File: src/rtl/pop_mode_controller.sv
// POP mode controller: debounced mode button steps modes 0..3 through an all-low guard interval.
// Optional feature: define POP_MODE_LOCK_EN to add the mode_lock input that blocks mode changes.
module pop_mode_controller #(
  parameter int unsigned DEBOUNCE_COUNT = 3,
  parameter int unsigned GUARD_CYCLES   = 25
) (
  input  logic       clk,
  input  logic       reset_n,
  input  logic       mode_button,
  input  logic       debounce_pulse,
  input  logic       slow_pulse,
  input  logic       fast_pulse,
  input  logic       pump_in,
  input  logic       probe_in,
  input  logic       mw_in,
  input  logic       sample_in,
`ifdef POP_MODE_LOCK_EN
  input  logic       mode_lock,
`endif
  output logic       pump,
  output logic       probe,
  output logic       mw,
  output logic       sample,
  output logic       led,
  output logic [1:0] mode,
  output logic       pop_reset
);

  localparam int unsigned CNT_W  = 4;
  localparam int unsigned GRD_W  = 8;
  localparam int unsigned MODE_W = 2;

  typedef enum logic {
    RUN   = 1'b0,
    GUARD = 1'b1
  } state_e;

  // Synchronisers and strobe edge register
  logic btn_meta_q, btn_sync_q;
  logic dbp_meta_q, dbp_sync_q, dbp_prev_q;
  logic strobe_c;

  // Debouncer
  logic             accepted_q, accepted_d;
  logic [CNT_W-1:0] match_cnt_q, match_cnt_d;
  logic             armed_q, armed_d;
  logic             press_q, press_d;
  logic             press_ok_c;

  // Mode FSM
  state_e              state_q, state_d;
  logic [MODE_W-1:0]   mode_q, mode_d;
  logic [MODE_W-1:0]   pending_q, pending_d;
  logic [GRD_W-1:0]    guard_cnt_q, guard_cnt_d;

  // Output registers
  logic pump_q, pump_d;
  logic probe_q, probe_d;
  logic mw_q, mw_d;
  logic sample_q, sample_d;
  logic led_q, led_d;
  logic pop_reset_q, pop_reset_d;

  always_ff @(posedge clk or negedge reset_n) begin
    if (!reset_n) begin
      btn_meta_q <= 1'b1;
      btn_sync_q <= 1'b1;
      dbp_meta_q <= 1'b0;
      dbp_sync_q <= 1'b0;
      dbp_prev_q <= 1'b0;
    end else begin
      btn_meta_q <= mode_button;
      btn_sync_q <= btn_meta_q;
      dbp_meta_q <= debounce_pulse;
      dbp_sync_q <= dbp_meta_q;
      dbp_prev_q <= dbp_sync_q;
    end
  end

  assign strobe_c = dbp_sync_q & ~dbp_prev_q;

`ifdef POP_MODE_LOCK_EN
  logic lock_meta_q, lock_sync_q;

  always_ff @(posedge clk or negedge reset_n) begin
    if (!reset_n) begin
      lock_meta_q <= 1'b0;
      lock_sync_q <= 1'b0;
    end else begin
      lock_meta_q <= mode_lock;
      lock_sync_q <= lock_meta_q;
    end
  end

  assign press_ok_c = press_q & ~lock_sync_q;
`else
  assign press_ok_c = press_q;
`endif

  // Press events need a released level seen since reset, so a button held through reset stays silent
  always_comb begin
    accepted_d  = accepted_q;
    match_cnt_d = match_cnt_q;
    armed_d     = armed_q;
    press_d     = 1'b0;
    if (strobe_c) begin
      if (btn_sync_q) begin
        armed_d = 1'b1;
      end
      if (btn_sync_q == accepted_q) begin
        match_cnt_d = '0;
      end else if (match_cnt_q + CNT_W'(1) == CNT_W'(DEBOUNCE_COUNT)) begin
        accepted_d  = btn_sync_q;
        match_cnt_d = '0;
        press_d     = ~btn_sync_q & armed_q;
      end else begin
        match_cnt_d = match_cnt_q + CNT_W'(1);
      end
    end
  end

  always_ff @(posedge clk or negedge reset_n) begin
    if (!reset_n) begin
      accepted_q  <= 1'b1;
      match_cnt_q <= '0;
      armed_q     <= 1'b0;
      press_q     <= 1'b0;
    end else begin
      accepted_q  <= accepted_d;
      match_cnt_q <= match_cnt_d;
      armed_q     <= armed_d;
      press_q     <= press_d;
    end
  end

  // Mode FSM: presses during GUARD fall through unhandled
  always_comb begin
    state_d     = state_q;
    mode_d      = mode_q;
    pending_d   = pending_q;
    guard_cnt_d = guard_cnt_q;
    case (state_q)
      RUN: begin
        if (press_ok_c) begin
          pending_d   = mode_q + MODE_W'(1);
          guard_cnt_d = GRD_W'(GUARD_CYCLES - 1);
          state_d     = GUARD;
        end
      end
      GUARD: begin
        if (guard_cnt_q == '0) begin
          state_d = RUN;
          mode_d  = pending_q;
        end else begin
          guard_cnt_d = guard_cnt_q - GRD_W'(1);
        end
      end
    endcase
  end

  always_ff @(posedge clk or negedge reset_n) begin
    if (!reset_n) begin
      state_q     <= RUN;
      mode_q      <= '0;
      pending_q   <= '0;
      guard_cnt_q <= '0;
    end else begin
      state_q     <= state_d;
      mode_q      <= mode_d;
      pending_q   <= pending_d;
      guard_cnt_q <= guard_cnt_d;
    end
  end

  // Outputs follow the next state so guard-low starts on the edge that enters GUARD
  always_comb begin
    pump_d      = 1'b0;
    probe_d     = 1'b0;
    mw_d        = 1'b0;
    sample_d    = 1'b0;
    led_d       = 1'b0;
    pop_reset_d = 1'b1;
    if (state_d == RUN) begin
      case (mode_d)
        2'd0: begin
          led_d    = slow_pulse;
          probe_d  = 1'b1;
          sample_d = 1'b1;
        end
        2'd1: begin
          led_d       = 1'b1;
          pump_d      = pump_in;
          probe_d     = probe_in;
          mw_d        = mw_in;
          sample_d    = sample_in;
          pop_reset_d = 1'b0;
        end
        2'd2: begin
          led_d    = fast_pulse;
          sample_d = 1'b1;
        end
        2'd3: begin
          pump_d = 1'b1;
        end
      endcase
    end
  end

  always_ff @(posedge clk or negedge reset_n) begin
    if (!reset_n) begin
      pump_q      <= 1'b0;
      probe_q     <= 1'b1;
      mw_q        <= 1'b0;
      sample_q    <= 1'b1;
      led_q       <= 1'b0;
      pop_reset_q <= 1'b1;
    end else begin
      pump_q      <= pump_d;
      probe_q     <= probe_d;
      mw_q        <= mw_d;
      sample_q    <= sample_d;
      led_q       <= led_d;
      pop_reset_q <= pop_reset_d;
    end
  end

  assign pump      = pump_q;
  assign probe     = probe_q;
  assign mw        = mw_q;
  assign sample    = sample_q;
  assign led       = led_q;
  assign mode      = mode_q;
  assign pop_reset = pop_reset_q;

endmodule

File: config.mk
export PLATFORM = ihp-sg13g2
export DESIGN_NAME = pop_mode_controller
export DESIGN_NICKNAME = d
export VERILOG_FILES = /design/src/rtl/pop_mode_controller.sv
export SDC_FILE = /design/constraint.sdc
export NUM_CORES = 1
export LEC_CHECK = 0
export BUFFER_PORTS_ARGS = -buffer_cell sg13g2_buf_2
export CAP_MARGIN = 10
export CORE_MARGIN = 20
export CORE_UTILIZATION = 30
export DETAILED_ROUTE_END_ITERATION = 10
export PLACE_DENSITY = 0.49
export SETUP_SLACK_MARGIN = 0.15
export SYNTH_ARGS = -nofsm -noshare
export SYNTH_HDL_FRONTEND = slang
export SYNTH_SLANG_ARGS = --single-unit
File: constraint.sdc
create_clock -name clk -period 1.3 [get_ports clk]
set_input_delay 0.39 -clock clk [delete_from_list [all_inputs] [get_ports clk]]
set_output_delay 0.39 -clock clk [all_outputs]
set_load 0.005 [all_outputs]
* Word-level counts from Yosys, hierarchy flattened
Index checks and enable logic that the tools add are counted.
** Storage, ports and cells
- Output and inout bits :: 8
- Register bits :: 31
- Logic and storage cells :: 67
- Bits of input ports :: 10
** Cells by class
- Mux-type cells :: 25
- Bitwise gates (word level) :: 6
- Add/subtract/negate cells :: 3
- Reductions and logical operators :: 7
- Equality and inequality tests :: 7
** Operator list (count)
- 8-bit two-way mux :: 2
- 8-bit one-hot mux with 2 select lines :: 1
- 1-bit two-way mux :: 13
- 8-bit logical NOT :: 1
- 4-bit two-way mux :: 2
- 1-bit one-hot mux with 2 select lines :: 4
- 8-bit by 1-bit subtractor with 8-bit output (second input constant) :: 1
- 2-bit AND reduction :: 3
- 4-bit by 1-bit adder with 4-bit output (second input constant) :: 1
- 2-bit == test (second input constant) :: 2
- 4-bit by 2-bit == test with 1-bit output (second input constant) :: 1
- 2-bit two-way mux :: 2
- 2-bit inequality test (second input constant) :: 2
- 1-bit inverter :: 4
- 1-bit one-hot mux with 3 select lines :: 1
- 3-bit AND reduction :: 1
- 2-bit by 1-bit adder with 2-bit output (second input constant) :: 1
- 1-bit bitwise AND :: 2
- 2-bit by 1-bit == test with 1-bit output (second input constant) :: 1
- 2-bit logical NOT :: 1
- 2-bit OR reduction :: 1
- 1-bit == test :: 1

* Depth between registers and ports, before layout
- Depth in word-level cells :: 7
- Gate-level depth with buffers :: 7
- Mapped depth without buffers :: 6

* Worst setup path after synthesis
Ideal clock, no wire load.
- Path kind :: flip-flop to flip-flop
- Start :: register guard_cnt_q[0]
- End :: register led_q (netlist: led)
- Stages on the path, launching flop included :: 7
- Clock period less this slack :: 1.187 ns
- Setup slack :: 0.113 ns
- Data arrival time :: 1.063 ns
- Library setup time :: 0.125 ns
- Buffers on the path :: 1
- Cells stage by stage :: dfrbpq_1 -> or4_1 -> buf_4 -> nor3_2 -> mux2_2 -> a21o_1 -> a21oi_1
** Between the ends
- Longest elaborated chain between the ends :: 6
- Elaborated cells between the ends (all ways) :: 10
- Those cells by class :: 2 x eq/ne; 6 x mux; 2 x reduce/logical
** RTL lines
- start: declaration :: line 54 : logic [GRD_W-1:0] guard_cnt_q, guard_cnt_d;
- start signal: assignment :: line 171 : guard_cnt_q <= guard_cnt_d;
- 8-bit logical NOT (*) :: line 151 : if (guard_cnt_q == '0) begin
- 2-bit two-way mux :: line 151
- 2-bit two-way mux :: line 142 : case (state_q)
- 2-bit == test (tied with other cells) :: line 184 : case (mode_d)
- 1-bit one-hot mux with 3 select lines :: line 184
- 1-bit two-way mux (*) :: line 183 : if (state_d == RUN) begin
- via led_d :: line 61 : logic led_q, led_d;
- end signal: assignment :: line 222 : led_q <= led_d;
- end: declaration :: line 61
Mark *: on every way through the listed nets, which the timed path passes. The rest lies on a longest branch.
A chain may end at the register's enable or synchronous reset.

* Worst setup path in the final report
- Start :: register guard_cnt_q[5]
- End :: register pump_q (netlist: pump)
** Between the ends
- Longest elaborated chain between the ends :: 6
- Elaborated cells between the ends (all ways) :: 9
- Those cells by class :: 2 x eq/ne; 6 x mux; 1 x reduce/logical
** RTL lines
- 8-bit logical NOT (*) :: line 151
- 2-bit two-way mux :: line 151
- 2-bit two-way mux :: line 142
- 2-bit == test / 2-bit by 1-bit == test with 1-bit output (equally long branches) :: line 184
- 1-bit one-hot mux with 2 select lines :: line 184
- 1-bit two-way mux (*) :: line 183
- via pump_d :: line 57 : logic pump_q, pump_d;
- end signal: assignment :: line 218 : pump_q <= pump_d;
- end: declaration :: line 57
Marked as above.

==> impl_metrics.yaml <==
outcome:
  status: "completed"
die:
  pin_count: 18
  die_w_um: 130
  die_h_um: 130
  initial_core_util_pct: 31.1
  dieArea_sq_mm: 0.0168
  num_rows: 23
  n_tap_cell: 0
  core_sq_mm: 0.00776
cells_and_area:
  drive_above_1_share_pct: 19.1
  fin_cells: 173
  diodes: 0
  finish.utilization_pct: 36.3
  finalNetCount: 178
  syn2layout_area_growth_pct: 16.9
pwr:
  p_int_mw: 2.18
  comb_power_share_pct: 17.5
  peakVddDrop_mv: 8.86
  netSwitchingFraction_pct: 22.1
  pwr-share-clk_pct: 19.2
  net-switching-power_mw: 0.618
  seq_power_share_pct: 63.3
  leakagePower_nw: 318
  powerDensity_mw_per_mm2: 993
cts:
  cts_buffers: 9
  cts.htree.levels: 3
  clock_path_buffers: 2
  path_clk_slew_ns: 0.04
  clock-sinks: 31
  tritoncts: "done"
  root_buffer: "buf_4"
  clk_latency_ns: 0.22
route:
  wl_mm: 3.82
  drtIter0Drc: 19
  vias: 997
  dr.pass1.iters: 4
  wl_per_cell_um: 22.1
  ant_nets: 0
  drc: 0
  viasPerCell: 5.76
timing:
  fmax_mhz: 904
  maxSlewViolCount: 0
  rsz0062_at_grt: "yes"
  drv_fanout: 0
  slew_headroom_pct: 88.9
  fin_crit_ns: 1.11
  hold_violations: 0
  setup_tns_ns: 0
  tightest_slew_ns: 0.277
  skew_ns: 0.00466
  setup_viol: 0
  fin_crit_sh_pct: 85.1
setup_path:
  crit_start: "guard_cnt_q[5]"
  critPathBufInv: 1
  crit_slowest_cell: "mux2_2"
  crit_family: "simple AND/OR/NAND/NOR gates"
  critPathRequiredTime_ns: 1.38
  max_stage_delay_ns: 0.22
  arrival_ns: 1.19
  rrSetupSlack_ns: 0.19
  timing.rr.start: "guard_cnt_q[5]"
  critical_path_peak_fanout: 5
  critPathCaptureType: "register"
  critPathLaunchType: "register"
  critPathKind: "reg -> reg"
  worstPathCellList: "or3_2 -> nor3_2 -> mux2_2 -> buf_1 -> nor3_1"
placed_design:
  gp_congestion: 0.492
  dp_cells: 154
  hpwl_mm: 2.82
  portBuffers: 17
synthesis:
  ys_types: 24
  yosys_warnings: 1
  ys_seq_area_share_pct: 63.0
  netlist_top_cells_count: "dfrbpq_1 (31), o21ai_1 (21), inv_1 (16), nand2_1 (11), nor2_1 (10)"
  ys_ff_latch: 31
  syn_area_per_cell_sq_um: 18.5
  synth.net_count: 140
  yosysMostFrequentCell: "dfrbpq_1"
  synth.top_cell.area_share_pct: 63.0
  netlist.top_cell.by_area: "dfrbpq_1"
  synthCells: 130
  synth_area_leaders: "dfrbpq_1 (63%), o21ai_1 (7.9%), inv_1 (3.6%)"
  dominantRegCellSynth: "dfrbpq_1"
  syn_area_sq_mm: 0.00241
hold_path:
  min_from: "btn_meta_q"
  hold_class: "reg -> reg"
global_routing:
  overflow: 0
  grt_first_pass_wirelength_mm: 6.11
  grt_start_max_net_pins: 9
  grt_pass1_vias: 1010
  grt_antenna_before_repair: 0
  grt.total_usage_pct: 3.37
run:
  max_cap_viol_count: 0
==> cell type report <==
| type | count | area [sq um] |
|---|---|---|
| Clock buffer | 15 | 174 |
| Clock inverter | 1 | 5.44 |
| Fill cell | 509 | 4940 |
| Inverter | 16 | 87.1 |
| Multi-Input combinational cell | 82 | 797 |
| Sequential cell | 31 | 1520 |
| Timing Repair Buffer | 28 | 236 |
==> path summary, 6_finish.rpt <==
check                                 end  cells past startpoint
hold reg to reg                btn_sync_q                      0
setup reg to reg                     pump                      5
max in group asynchronous         armed_q                      2
min in group asynchronous  guard_cnt_q[7]                      1
hold / removal                 btn_sync_q                      0
setup / recovery                     pump                      5
==> power by group through the flow <==
stage / logic, mW / clock network [mW] / registers (mW)
6_report: 0.489 / 0.538 / 1.77
5_1_grt: 0.552 / 0.600 / 1.80
4_1_cts: 0.485 / 0.556 / 1.77
3_5_place_dp: 0.471 / 0 / 1.79
3_3_place_gp: 0.463 / 0 / 1.78
2_1_floorplan: 0.332 / 0 / 1.75
==> routing by layer <==
metal   global-route usage (%)  wire, um  up-vias
Metal5                       0         0        -
Metal4                  0.0556        39        0
Metal3                    5.64      1800       14
Metal2                    8.09      1980      441
Metal1                       -         -      542
==> cell families after synthesis <==
family | Yosys count | share of synthesized area, %
DFF | 31 | 63.0
xor gates and xnor gates | 3 | 1.81
buffers and inverters | 17 | 4.21
and+or+nand+nor | 45 | 16.6
muxes | 3 | 2.41
AOI/OAI and AO/OA | 31 | 12.0
==> per-stage QoR <==
| step | hold WS [ns] | area [sq um] | setup slack [ns] | power (mW) |
|---|---|---|---|---|
| after CTS | 0.194 | 2800 | 0.165 | 2.81 |
| after global routing | 0.204 | 2820 | 0.135 | 2.95 |
| after floorplan | 0.184 | 2410 | 0.149 | 2.08 |
| after detailed placement | 0.184 | 2610 | 0.143 | 2.26 |
| after global placement | 0.186 | 2610 | 0.170 | 2.24 |
| final | 0.194 | 2820 | 0.194 | 2.80 |
==> flip-flops by register name (all words and copies together) (netlist names), 2 cells and up <==
| signal | count |
|---|---|
| mode | 2 |
| pending_q | 2 |
| match_cnt_q | 4 |
| guard_cnt_q | 8 |
==> layout by cell type, fill, tap and decap left out <==
cell type  Yosys  layout
and4_1         1       1
and2_1         1       1
or3_2          1       1
or4_1          1       1
inv_1         16      17
nand3b_1       1       1
nor3_1         6       6
buf_4          1       9
xor2_1         1       1
a21oi_1        7       7
nor2b_1        1       1
dfrbpq_1      31      30
xnor2_1        2       2
nor3_2         1       1
buf_2          0      18
mux2_2         2       2
buf_1          0      16
a22oi_1        1       1
o21ai_1       21      21
mux2_1         1       1
a21o_1         2       2
dfrbpq_2       0       1
nor2_1        10      10
nand2b_1       5       4
nor4_1         1       1
nand3_1        5       5
nand2b_2       0       1
nand2_1       11      11
==> what timing repair did <==
| item | CTS | global route |
|---|---|---|
| endpoints found under the setup margin | 1 | 4 |
| setup buffers | 1 | 2 |
| pin swaps | 2 | 1 |
| gates resized for setup | 0 | 2 |
| hold buffers | 0 | 0 |
(Power assumes the default switching activity.)
